<file path="src/rtl/accum_eot_pkg.sv">
// Shared types and helpers for the accum_eot reduction stage.
// sat_add is only referenced when ACCUM_EOT_SAT_EN is defined.
package accum_eot_pkg;

  localparam int unsigned DIN_W_DEF  = 16;
  localparam int unsigned DOUT_W_DEF = 32;
  localparam int unsigned CNT_W_DEF  = 16;

  // Default-width views of the stream payloads; the eot flag is the MSB of din.
  typedef struct packed {
    logic                  eot;
    logic [DIN_W_DEF-1:0]  data;
  } din_t;

  typedef struct packed {
    logic [CNT_W_DEF-1:0]  cnt;
    logic [DOUT_W_DEF-1:0] sum;
  } dout_t;

  // Unsigned add clamped to 2^w-1; operands are zero-extended to 64 bits by the caller.
  function automatic logic [63:0] sat_add(input logic [63:0] a,
                                          input logic [63:0] b,
                                          input int unsigned w);
    logic [64:0] s;
    logic [64:0] lim;
    s   = {1'b0, a} + {1'b0, b};
    lim = (65'd1 << w) - 65'd1;
    return (s > lim) ? lim[63:0] : s[63:0];
  endfunction

endpackage

</file>
<file path="src/rtl/accum_eot_out_reg.sv">
// dti_out_reg: single-entry registered dti producer with load/valid/ready.
// Reusable by any reduction stage that emits one result per transaction.
module dti_out_reg #(
  parameter int unsigned W = 48
) (
  input  logic         clk,
  input  logic         rst,
  input  logic         load,
  input  logic [W-1:0] load_data,
  output logic         can_load,
  output logic         dout_valid,
  output logic [W-1:0] dout_data,
  input  logic         dout_ready
);

  logic         valid_reg;
  logic [W-1:0] data_reg;

  // A load is accepted whenever the slot is empty or being drained this cycle.
  assign can_load   = !valid_reg | dout_ready;
  assign dout_valid = valid_reg;
  assign dout_data  = data_reg;

  always_ff @(posedge clk) begin
    if (!rst) begin
      valid_reg <= 1'b0;
      data_reg  <= '0;
    end else if (load) begin
      valid_reg <= 1'b1;
      data_reg  <= load_data;
    end else if (valid_reg && dout_ready) begin
      valid_reg <= 1'b0;
    end
  end

endmodule

</file>
<file path="src/rtl/accum_eot.sv">
// accum_eot: sums and counts the words of each eot-terminated transaction
// and emits one {cnt, sum} result. Define ACCUM_EOT_SAT_EN for saturating arithmetic.
module accum_eot
  import accum_eot_pkg::*;
#(
  parameter int unsigned DIN_W  = 16,
  parameter int unsigned DOUT_W = 32,
  parameter int unsigned CNT_W  = 16
) (
  input  logic                    clk,
  input  logic                    rst,
  input  logic [DIN_W:0]          din_data,
  input  logic                    din_valid,
  output logic                    din_ready,
  output logic [CNT_W+DOUT_W-1:0] dout_data,
  output logic                    dout_valid,
  input  logic                    dout_ready
);

  logic [DOUT_W-1:0] acc_reg;
  logic [DOUT_W-1:0] acc_next;
  logic [DOUT_W-1:0] data_ext;
  logic [CNT_W-1:0]  cnt_reg;
  logic [CNT_W-1:0]  cnt_next;
  logic              din_eot;
  logic              din_hs;
  logic              load;
  logic              can_load;

  assign din_eot  = din_data[DIN_W];
  assign data_ext = DOUT_W'(din_data[DIN_W-1:0]);

`ifdef ACCUM_EOT_SAT_EN
  // Clamping at the maximum keeps the value pinned until the eot reload clears it.
  assign acc_next = DOUT_W'(sat_add(64'(acc_reg), 64'(data_ext), DOUT_W));
  assign cnt_next = CNT_W'(sat_add(64'(cnt_reg), 64'd1, CNT_W));
`else
  assign acc_next = acc_reg + data_ext;
  assign cnt_next = cnt_reg + CNT_W'(1);
`endif

  assign din_ready = can_load;
  assign din_hs    = din_valid & din_ready;
  assign load      = din_hs & din_eot;

  always_ff @(posedge clk) begin
    if (!rst) begin
      acc_reg <= '0;
      cnt_reg <= '0;
    end else if (din_hs) begin
      if (din_eot) begin
        acc_reg <= '0;
        cnt_reg <= '0;
      end else begin
        acc_reg <= acc_next;
        cnt_reg <= cnt_next;
      end
    end
  end

  dti_out_reg #(
    .W(CNT_W + DOUT_W)
  ) u_out_reg (
    .clk        (clk),
    .rst        (rst),
    .load       (load),
    .load_data  ({cnt_next, acc_next}),
    .can_load   (can_load),
    .dout_valid (dout_valid),
    .dout_data  (dout_data),
    .dout_ready (dout_ready)
  );

endmodule
</file>
<file path="config.mk">
export PLATFORM = asap7
export DESIGN_NAME = accum_eot
export DESIGN_NICKNAME = d
export VERILOG_FILES = /design/src/rtl/accum_eot_pkg.sv /design/src/rtl/accum_eot_out_reg.sv /design/src/rtl/accum_eot.sv
export SDC_FILE = /design/constraint.sdc
export NUM_CORES = 1
export LEC_CHECK = 0
export ABC_CLOCK_PERIOD_IN_PS = 840
export BUFFER_PORTS_ARGS = -buffer_cell BUFx2_ASAP7_75t_R
export CORE_MARGIN = 0.5
export CORE_UTILIZATION = 36
export CORNER = WC
export CTS_BUF_LIST = BUFx16f_ASAP7_75t_R
export CTS_CLUSTER_SIZE = 14
export DETAILED_ROUTE_END_ITERATION = 10
export PLACE_DENSITY = 0.57
export SYNTH_ARGS = -nofsm -noshare
export SYNTH_HDL_FRONTEND = slang
export SYNTH_HIERARCHICAL = 1
export SYNTH_MINIMUM_KEEP_SIZE = 0
export SYNTH_SLANG_ARGS = --single-unit
</file>
<file path="constraint.sdc">
# times in ps, capacitances in fF
create_clock -name clk -period 840 [get_ports clk]
set_clock_uncertainty 20 [all_clocks]
set_input_delay 126 -clock clk [delete_from_list [all_inputs] [get_ports clk]]
set_output_delay 126 -clock clk [all_outputs]
set_load 0.5 [all_outputs]
</file>
* After elaboration in Yosys (flattened, before gate mapping)
Index checks and enable logic that the tools add are counted.
Cells by class: add/sub/neg operators 2, mux-type cells 4, bitwise logic cells 3, reduce and logical (&&, ||, !) cells 3
Operators with widths (number):
- adder 32 x 16 -> 32 bit | 1
- two-way mux 32 bit | 1
- adder 16 x 1 -> 16 bit (second input constant) | 1
- two-way mux 16 bit | 1
- bitwise AND 1 bit | 2
- two-way mux 1 bit | 2
- nonzero test 2 bit | 1
- logical AND 1 bit | 1
- zero test 1 bit | 1
- OR 1 bit | 1
Storage, ports and cells: bits in registers 97, input bits 21, output and inout port bits 50, word-level logic and storage cells 16

* Depth between registers and ports, before layout
Gate-level depths: netlist of run 1.
depth after elaboration 5, gate-level depth with buffers 14, depth with buffers taken out 13

* By module
Netlist of run 1, hierarchy kept.
By module, submodules not included:
- accum_eot | times used 1, cells an instance 470, area each 57.810 µm², sequential area each 13.997 µm²
- dti_out_reg | times used 1, cells an instance 261, area each 32.032 µm², sequential area each 14.288 µm²

* Least setup slack after synthesis of run 1
No wires, ideal clock.
kind input-to-reg, from input din_data[0], to register u_out_reg.data_reg[30], in the netlist u_out_reg/dout_data[30], library setup time 9.2 ps, data arrival time 636.8 ps, data required time 810.8 ps, setup slack 174.1 ps, cell stages on the path 13, path buffers 1, cells stage by stage AND2x2 > FAx1 > INVx1 > MAJx2 > OA211x2 > OA21x2 > OR3x1 > BUFx6f > AND5x2 > NAND2x1 > XNOR2x2 > AND2x2 > OA21x2
On the way: word-level cells in the longest chain between the ends 1
RTL lines:
- start, declared | RTL line accum_eot.sv:12 | input logic [DIN_W:0] din_data,
- adder 32 x 16 -> 32 bit | RTL line accum_eot.sv:38 | assign acc_next = acc_reg + data_ext;
- net acc_next[30] | RTL line accum_eot.sv:21 | logic [DOUT_W-1:0] acc_next;
- end signal, assigned | RTL line accum_eot_out_reg.sv:30 | data_reg <= load_data;
- end, declared | RTL line accum_eot_out_reg.sv:17 | logic [W-1:0] data_reg;
The timed path passes the listed nets, and every way through them passes these cells. A chain may end at the register's enable or synchronous reset.

* Worst setup path after layout of run 1
from register cnt_reg[0], to register u_out_reg.data_reg[47], in the netlist u_out_reg/dout_data[47]
On the way: word-level cells in the longest chain between the ends 1
RTL lines:
- start, declared | RTL line accum_eot.sv:23 | logic [CNT_W-1:0] cnt_reg;
- start signal, assigned | RTL line accum_eot.sv:56 | cnt_reg <= cnt_next;
- adder 16 x 1 -> 16 bit | RTL line accum_eot.sv:39 | assign cnt_next = cnt_reg + CNT_W'(1);
- net cnt_next[15] | RTL line accum_eot.sv:24 | logic [CNT_W-1:0] cnt_next;
The timed path passes the listed nets, and every way through them passes these cells.

==> impl_metrics.env, run 1 <==
export IMPL_wl_per_cell_microns=1.78
export IMPL_fin_tns_setup_ps=0
export IMPL_die_area_sq_um=282
export IMPL_wl_microns=1600
export IMPL_finalHoldViolations=0
export IMPL_ys_types=40
export IMPL_yosysSeqAreaShare_pct=31.5
export IMPL_syn_mean_instance_area_sq_um=0.123
export IMPL_fin_crit_sh_pct=78.9
export IMPL_yosys_warnings=33
export IMPL_cts_tree="built"
export IMPL_gr_total_overflow=0
export IMPL_tightest_slew_ps=242
export IMPL_postCtsHoldBufs=0
export IMPL_synth_seq_cells=97
export IMPL_nFillCells=1270
export IMPL_placed_area_sq_um=94.9
export IMPL_grt_max_degree=61
export IMPL_setup_viol_count_final=0
export IMPL_synth_common_cells="101 x AND2x2, 98 x INVx1, 97 x DFFHQNx1"
export IMPL_yosys_area_top_type_share_pct=31.5
export IMPL_avgViaCountPerCell=6.58
export IMPL_setup_ws_ps=177
export IMPL_dieWidth_microns=16.8
export IMPL_crit_type="flop to flop"
export IMPL_slew_viol_final=0
export IMPL_grt_pass1_vias=5507
export IMPL_clockBufferDepth=2
export IMPL_postCtsSetupRepairBufs=0
export IMPL_multiInputGateArea_sq_um=53.4
export IMPL_critPathMaxFanout=7
export IMPL_syn_to_final_growth_pct=9.19
export IMPL_antenna_left=0
export IMPL_path_clk_slew_ps=17
export IMPL_outcome="completed"
export IMPL_power_density_mw_per_mm2=2580
export IMPL_dp_hpwl_microns=1130
export IMPL_largest_reg_flops=48
export IMPL_core_area_sq_um=246
export IMPL_post_place_ws_ps=142
export IMPL_io_buffers=70
export IMPL_worstSetupEndpointType="flop"
export IMPL_cts_sinks=97
export IMPL_grt_pass1_wl_microns=2630
export IMPL_dr_total_vias=5900
export IMPL_numCtsBuffers=9
export IMPL_hold_ws_ps=82.3
export IMPL_yosysTopAreaCell="DFFHQNx1"
export IMPL_cts_max_level=3
export IMPL_route_detailed_drc=0
export IMPL_syn_area_sq_um=89.8
export IMPL_min_path_type="flop to flop"
export IMPL_insertedDiodeCount=0
export IMPL_num_rows=58
export IMPL_grtUsageTotal_pct=7.15
export IMPL_worstPathArrival_ps=701
export IMPL_cap_viol_max_count=0
export IMPL_fin_area_sq_um=98.1
export IMPL_ys_async_sr_fraction_pct=0
export IMPL_die_y_microns=16.8
export IMPL_first_pass_iters=2
export IMPL_cts_resized=0
export IMPL_gp_congestion=0.517
export IMPL_synth_cells=731
export IMPL_rsz0062_at_grt="false"
export IMPL_fin_crit_ps=663
export IMPL_ir_drop_v=0.00130
export IMPL_fin_nets=799
export IMPL_root_buffer="BUFx16f"
export IMPL_power_leakage_nw=1400
export IMPL_drive_above_1_share_pct=45.6
export IMPL_initial_core_util_pct=36.5
export IMPL_yosys_top_cells_area="DFFHQNx1 31%, AND2x2 9.8%, XNOR2x2 8.4%, OA21x2 8.3%, NOR2x1 6.7%"
export IMPL_critical_path_startpoint_type="flop"
export IMPL_regArea_sq_um=28.3
export IMPL_synth_nets=753
export IMPL_required_ps=879
export IMPL_power_mw=0.253
export IMPL_drtIter0Drc=103
export IMPL_synthFlopType="DFFHQNx1"
export IMPL_max_freq_mhz=1510
export IMPL_synth_most_common_cell="AND2x2"
export IMPL_ioPinCount=71
export IMPL_clk_latency_ps=68
export IMPL_slew_headroom_pct=24.5
==> through the flow <==
step	utilization [%]	instances
2_1_floorplan	-	731
3_3_place_gp	38.5	882
3_5_place_dp	38.5	882
4_1_cts	39.9	897
5_1_grt	39.9	897
6_report	39.9	897
==> worst paths after layout <==
path	slack, ps	to	cells past startpoint	start
worst min-delay path	82	acc_reg[28]	1	acc_reg[28]
worst min register to register	82	acc_reg[28]	1	acc_reg[28]
worst max register to register	177	u_out_reg/dout_data[47]	8	cnt_reg[0]
worst max-delay path	177	u_out_reg/dout_data[47]	8	cnt_reg[0]
==> logic make-up after synthesis <==
| family | share of synthesized area, % |
|---|---|
| simple gates | 27.1 |
| compound gates | 21.1 |
| buf+inv | 9.12 |
| flops | 31.5 |
| xor+xnor | 10.4 |
| fa+ha+maj | 0.811 |
==> cell type report <==
cell class | count | area share, %
Multi-Input combinational cell | 496 | 54.4
Sequential cell | 97 | 28.8
Timing Repair Buffer | 75 | 5.65
Inverter | 98 | 4.37
Tap cell | 116 | 3.45
Clock buffer | 9 | 2.94
Clock inverter | 6 | 0.357
==> power breakdown <==
| part | switching, mW | internal [mW] | leakage [nW] |
|---|---|---|---|
| combinational | 0.0184 | 0.0183 | 1080 |
| clock | 0.0420 | 0.0589 | 67.9 |
| sequential | 0.00182 | 0.112 | 248 |
==> cells in the final DEF (no fill, tap or decap), drive strengths merged, types with 16 or more instances in the layout <==
cell type  synthesis  final
OR3               20     20
AND3              26     26
AND2             101    101
INV               98    104
DFFHQN            97     97
OA21              73     73
NAND2             17     17
NOR2              69     69
AO21              16     16
AO22              21     21
BUF               40     84
XNOR2             48     48
==> layer usage <==
layer | GRT usage (%) | vias to the layer above | wire length, microns
M1 | - | 2492 | -
M2 | 17.7 | 3158 | 744
M7 | 0 | - | 0
M4 | 1.74 | 48 | 81
M6 | 0 | 0 | 0
M5 | 2.14 | 0 | 37
M3 | 13.5 | 202 | 734
==> worst max-delay path: stages (launching register included) <==
cell and delay (ps):
DFFHQNx1 113, OR5x2 101, OR5x2 108, OR4x2 89
OR3x1 62, NOR2x1 32, XNOR2x2 58, AND2x2 31
OA21x2 37
Note: power is estimated with default switching activity, not from simulation.
==> inputs of run 2 (changes only) <==
Settings changed: ABC_AREA set to 1, ABC_CLOCK_PERIOD_IN_PS 840 to 555, PLACE_DENSITY 0.57 to 0.59.
Clock period 840 ps to 555 ps, I/O delays scaled along.
==> run 2 against run 1 <==
Against the previous run: maximum frequency grew 29%; combinational power is 86% higher; synthesized cell count grew 24%; critical path depth up 2; synthesized area grew 14%; design area rose by 17%; die area grew 13%; clock power is 80% higher; utilization up 1.1 points; first-iteration DRC count down 26%.
==> impl_metrics.env, run 2 <==
export IMPL_outcome="completed"
export IMPL_fin_area_sq_um=115
export IMPL_syn_to_final_growth_pct=12.6
export IMPL_rr_endpoint="acc_reg[15]"
export IMPL_yosys_top_cells_area="DFFHQNx1 28%, NAND2x1 13%, AOI21x1 13%, NOR2x1 8.5%, INVx1 7.3%"
export IMPL_wl_per_cell_microns=1.72
export IMPL_wl_microns=1910
export IMPL_grtUsageTotal_pct=7.56
export IMPL_pwr_share_comb_pct=16.5
export IMPL_root_buffer="BUFx16f"
export IMPL_crit_type="flop to flop"
export IMPL_intPower_mw=0.300
export IMPL_critPathMaxFanout=4
export IMPL_synth_seq_cells=97
export IMPL_final_instance_count_excl_fill=1111
export IMPL_io_buffers=70
export IMPL_multiInputGateArea_sq_um=63.3
export IMPL_setup_viol_count_final=0
export IMPL_path_clk_slew_ps=20
export IMPL_power_frac_seq_pct=40.6
export IMPL_cap_viol_max_count=0
export IMPL_synth_most_common_cell="INVx1"
export IMPL_grt_pass1_vias=6463
export IMPL_yosys_warnings=33
export IMPL_reg2reg_from="acc_reg[10]"
export IMPL_min_path_type="input pin to flop"
export IMPL_grt_pass1_wl_microns=3070
export IMPL_largest_reg_flops=48
export IMPL_cp_endpoint="acc_reg[15]"
export IMPL_antenna_left=0
export IMPL_max_freq_mhz=1940
export IMPL_fin_nets=1004
export IMPL_dr_total_vias=6770
export IMPL_worstPathArrival_ps=535
export IMPL_postCtsSetupRepairBufs=0
export IMPL_die_y_microns=17.9
export IMPL_clockBufferDepth=2
export IMPL_power_switching_mw=0.123
export IMPL_syn_area_sq_um=102
export IMPL_tightest_slew_ps=211
export IMPL_route_detailed_drc=0
export IMPL_cts_sinks=97
export IMPL_drtIter0Drc=76
export IMPL_cp_slowest_cell="DFFHQNx1"
export IMPL_dieWidth_microns=17.9
export IMPL_dp_hpwl_microns=1460
export IMPL_reg2reg_depth=10
export IMPL_num_rows=62
export IMPL_fin_crit_sh_pct=92.8
export IMPL_rsz0062_at_grt="false"
export IMPL_critical_path_startpoint_type="flop"
export IMPL_initial_core_util_pct=36.4
export IMPL_ioPinCount=71
export IMPL_required_ps=575
export IMPL_clkPwrFrac_pct=42.9
export IMPL_slew_headroom_pct=34.2
export IMPL_cts_resized=0
export IMPL_place_inst=1095
export IMPL_insertedDiodeCount=0
export IMPL_max_stage_delay_ps=104
export IMPL_utilization_pct=41.0
export IMPL_postCtsHoldBufs=0
export IMPL_fin_tns_setup_ps=0
export IMPL_grt_max_degree=49
export IMPL_synth_common_cells="170 x INVx1, 153 x NAND2x1, 113 x AOI21x1"
export IMPL_cts_max_level=3
export IMPL_yosys_area_top_type_share_pct=27.6
export IMPL_yosysTopAreaCell="DFFHQNx1"
export IMPL_ys_types=35
export IMPL_reg2reg_slack_ps=40
export IMPL_p_sw_share_pct=28.9
export IMPL_worstSetupEndpointType="flop"
export IMPL_first_pass_iters=2
export IMPL_final_cell_mix="168 x INVx1, 153 x NAND2x1, 113 x AOI21x1"
export IMPL_final_common_cell="INVx1"
export IMPL_cts_tree="built"
export IMPL_min_path_cells=4
export IMPL_core_area_sq_um=281
export IMPL_clk_latency_ps=69
export IMPL_yosysSeqAreaShare_pct=27.6
export IMPL_die_area_sq_um=319
export IMPL_crit_chain="XNOR2x2 > NAND2x2 > NOR2x1 > NAND2x1 > INVx1 > NAND2x1 > NAND2x1 > XOR2x2 > NAND2x1 > AOI21x1"
export IMPL_synth_nets=929
export IMPL_regArea_sq_um=28.3
export IMPL_ys_async_sr_fraction_pct=0
export IMPL_placed_area_sq_um=110
export IMPL_startpoint="acc_reg[10]"
export IMPL_synth_cells=907
export IMPL_power_density_mw_per_mm2=3680
export IMPL_slew_viol_final=0
export IMPL_drive_above_1_share_pct=25.0
export IMPL_numCtsBuffers=9
export IMPL_power_leakage_nw=1500
export IMPL_gp_congestion=0.547
export IMPL_fin_crit_ps=515
export IMPL_ir_drop_v=0.00176
export IMPL_syn_mean_instance_area_sq_um=0.113
export IMPL_finalHoldViolations=0
export IMPL_synthFlopType="DFFHQNx1"
export IMPL_nFillCells=1458
export IMPL_path_common_cell="NAND2x1"
export IMPL_avgViaCountPerCell=6.09
export IMPL_gr_total_overflow=0
[run 2: cell count changes in the layout (fill, tap and decap cells not counted), moves of 34 or more]
cell	previous run	this run
XNOR2x2	47	11
AND2x2	101	54
NAND2x1	17	153
INVx1	99	168
OA21x2	73	2
OAI21x1	4	38
AOI21x1	9	113
[run 2: final cells by class]
type	instances	area share (%)
multi-input combinational	604	55.0
sequential	97	24.5
inverter	176	6.82
timing repair buffer	94	6.26
tap	124	3.14
clock buffer	10	2.78
clock inverter	6	1.51
[run 2: cell families after synthesis]
group | share of synthesized area (%)
adder cells (fa/ha/maj) | 0.328
buffers and inverters | 10.5
AO/OA/AOI/OAI | 21.1
flip-flops | 27.6
XOR/XNOR | 7.73
AND/OR/NAND/NOR | 32.7
[run 2: how the worst min path moves through the flow]
| stage | start | endpoint |
|---|---|---|
| after floorplan | u_out_reg/dout_data[33] | u_out_reg/dout_data[33] |
| after global placement | u_out_reg/dout_data[37] | u_out_reg/dout_data[37] |
| after detailed placement | u_out_reg/dout_data[22] | u_out_reg/dout_data[22] |
| after CTS | dout_ready | u_out_reg/dout_valid |
| after global routing | dout_ready | u_out_reg/dout_valid |
| final | dout_ready | u_out_reg/dout_valid |
[run 2: metrics by stage]
step                      power [mW]  setup slack [ps]  hold slack, ps
after floorplan                0.236              44.0            75.4
after global placement         0.248              10.3            77.1
after detailed placement       0.248              5.52            77.0
after CTS                      0.426              42.0            46.6
after global routing           0.435              24.2            50.4
final                          0.424              40.1            48.9
[run 2: worst max-delay path, delay by kind of cell, from the launching register on]
| kind | cells | cell delay (ps) |
|---|---|---|
| xor+xnor | 2 | 140 |
| buf+inv | 1 | 20 |
| flops | 1 | 104 |
| compound gates | 1 | 21 |
| simple gates | 6 | 179 |
[run 2: per-layer routing]
metal	share of wire, %	global-route usage, %	up-vias	wire length [microns]
M2	45	18.1	3608	852
M6	0	0	0	0
M4	5.1	1.54	52	97
M3	48	15.1	215	916
M7	0	0	-	0
M5	2.3	2.00	0	44
M1	-	-	2895	-
[run 2: power groups by stage]
stage	Combinational, mW	Sequential [mW]	Clock, mW
final	0.0700	0.172	0.182
after floorplan	0.0589	0.177	0
after detailed placement	0.0706	0.177	0
after global routing	0.0739	0.172	0.189
after CTS	0.0708	0.172	0.183
after global placement	0.0704	0.177	0
==> inputs of run 3 (changes only) <==
Settings changed: CORE_UTILIZATION 36 to 50, PLACE_DENSITY 0.59 to 0.75, REMOVE_ABC_BUFFERS set to 1.
==> run 3 against run 2 <==
Against the previous run: final cell count fell by 2.5%; global-route usage grew 1.7 points; combinational power is 1% lower; critical path type unchanged; highest routed layer unchanged.
==> impl_metrics.env, run 3 (synthesis gave the netlist of run 2 again) <==
export IMPL_final_cell_mix="169 x INVx1, 153 x NAND2x1, 113 x AOI21x1"
export IMPL_startpoint="acc_reg[5]"
export IMPL_slew_viol_final=0
export IMPL_crit_type="flop to flop"
export IMPL_rsz0062_at_grt="false"
export IMPL_fin_crit_ps=527
export IMPL_cts_resized=0
export IMPL_root_buffer="BUFx16f"
export IMPL_cts_max_level=3
export IMPL_worstSetupEndpointType="flop"
export IMPL_grt_max_degree=49
export IMPL_finalHoldViolations=0
export IMPL_cts_sinks=97
export IMPL_min_path_type="input pin to flop"
export IMPL_power_mw=0.412
export IMPL_avgViaCountPerCell=6.16
export IMPL_final_common_cell="INVx1"
export IMPL_grtUsageTotal_pct=9.27
export IMPL_p_sw_share_pct=27.6
export IMPL_first_pass_iters=4
export IMPL_power_leakage_nw=1480
export IMPL_power_density_mw_per_mm2=3650
export IMPL_gp_congestion=0.550
export IMPL_cts_tree="built"
export IMPL_clkPwrFrac_pct=41.3
export IMPL_slew_headroom_pct=30.7
export IMPL_path_clk_slew_ps=19
export IMPL_fin_crit_sh_pct=95.0
export IMPL_io_buffers=70
export IMPL_ir_drop_v=0.00148
export IMPL_initial_core_util_pct=51.1
export IMPL_route_detailed_drc=0
export IMPL_core_area_sq_um=200
export IMPL_setup_ws_ps=27.9
export IMPL_setup_viol_count_final=0
export IMPL_outcome="completed"
export IMPL_wl_per_cell_microns=1.57
export IMPL_worstPathArrival_ps=545
export IMPL_gr_total_overflow=0
export IMPL_antenna_left=0
export IMPL_num_rows=52
export IMPL_fin_area_sq_um=113
export IMPL_fin_nets=997
export IMPL_nFillCells=1087
export IMPL_die_area_sq_um=234
export IMPL_grt_pass1_wl_microns=2800
export IMPL_pwr_share_comb_pct=16.8
export IMPL_grt_pass1_vias=6315
export IMPL_clk_latency_ps=71
export IMPL_drtIter0Drc=51
export IMPL_max_freq_mhz=1900
export IMPL_dieWidth_microns=15.3
export IMPL_wl_microns=1700
export IMPL_tightest_slew_ps=222
export IMPL_syn_to_final_growth_pct=10.2
export IMPL_required_ps=573
export IMPL_reg2reg_depth=12
export IMPL_critPathMaxFanout=5
export IMPL_die_y_microns=15.3
export IMPL_reg2reg_from="acc_reg[5]"
export IMPL_intPower_mw=0.296
export IMPL_dr_total_vias=6666
export IMPL_placed_area_sq_um=109
export IMPL_numCtsBuffers=9
export IMPL_cap_viol_max_count=0
export IMPL_power_switching_mw=0.114
export IMPL_clockBufferDepth=2
export IMPL_ioPinCount=71
export IMPL_cp_endpoint="u_out_reg/dout_data[18]"
export IMPL_rr_endpoint="u_out_reg/dout_data[18]"
export IMPL_insertedDiodeCount=0
export IMPL_drive_above_1_share_pct=24.3
export IMPL_largest_reg_flops=48
export IMPL_post_place_ws_ps=1.44
export IMPL_fin_tns_setup_ps=0
export IMPL_reg2reg_slack_ps=28
export IMPL_dp_hpwl_microns=1300
export IMPL_power_frac_seq_pct=41.9
export IMPL_critical_path_startpoint_type="flop"
==> run 3: changes by cell type in the layout (fill, tap and decap cells not counted), sizes merged <==
cell	change
BUF	-7
CKINVDC	-5
INV	+4
==> run 3: stage by stage <==
stage	hold WS, ps	std cells	util [%]
5_1_grt	54.5	1083	56.4
6_report	48.6	1083	56.4
3_3_place_gp	76.3	1066	54.4
4_1_cts	48.7	1081	56.3
2_1_floorplan	72.1	877	-
3_5_place_dp	77.1	1066	54.4
==> run 3: cell type report <==
| class | instances | area (sq um) | area share, % |
|---|---|---|---|
| repair buffers | 87 | 6.60 | 5.86 |
| inverters | 176 | 7.86 | 6.97 |
| clock buffers | 10 | 3.21 | 2.84 |
| multi-input cells | 604 | 63.3 | 56.2 |
| well taps | 104 | 3.03 | 2.69 |
| clock inverters | 5 | 0.467 | 0.414 |
| flip-flops and latches | 97 | 28.3 | 25.1 |
==> run 3: metal layers <==
metal	wire, microns	global-route usage [%]	vias to the layer above
M7	0	0	-
M6	0	0	0
M5	42	2.06	0
M4	103	2.19	51
M3	808	18.4	230
M2	745	22.4	3503
M1	-	-	2882
==> run 3: worst max-delay path, cell delays in order, from the launching register on <==
cell and delay [ps]:
DFFHQNx1 104, INVx3 23, NAND2x1 22, AOI21x1 37, NOR2x1 31, AOI21x1 45
INVx2 19, OAI21x1 50, AOI21x1 40, NOR2x1 29, OR2x2 37, NAND2x1 14
AOI21x1 20
==> run 3: worst min-delay path by stage <==
stage | depth (start not counted) | endpoint | from
after floorplan | 1 | acc_reg[10] | rst
after global placement | 3 | u_out_reg/dout_data[29] | u_out_reg/dout_data[29]
after detailed placement | 3 | u_out_reg/dout_data[38] | u_out_reg/dout_data[38]
after CTS | 4 | u_out_reg/dout_valid | dout_ready
after global routing | 4 | u_out_reg/dout_valid | dout_ready
final | 4 | u_out_reg/dout_valid | dout_ready
==> run 3: power groups by stage <==
stage	logic [mW]	registers (mW)	clock network (mW)
floorplan	0.0551	0.177	0
global placement	0.0689	0.177	0
detailed placement	0.0691	0.177	0
CTS	0.0694	0.173	0.171
global route	0.0729	0.173	0.176
finish	0.0692	0.172	0.170
==> run 3: repair_timing <==
action                                  4_1_cts  5_1_grt
setup buffers                                 0        2
hold buffers                                  0        0
endpoints found under the setup margin        0        1
endpoints found under the hold margin         0        0
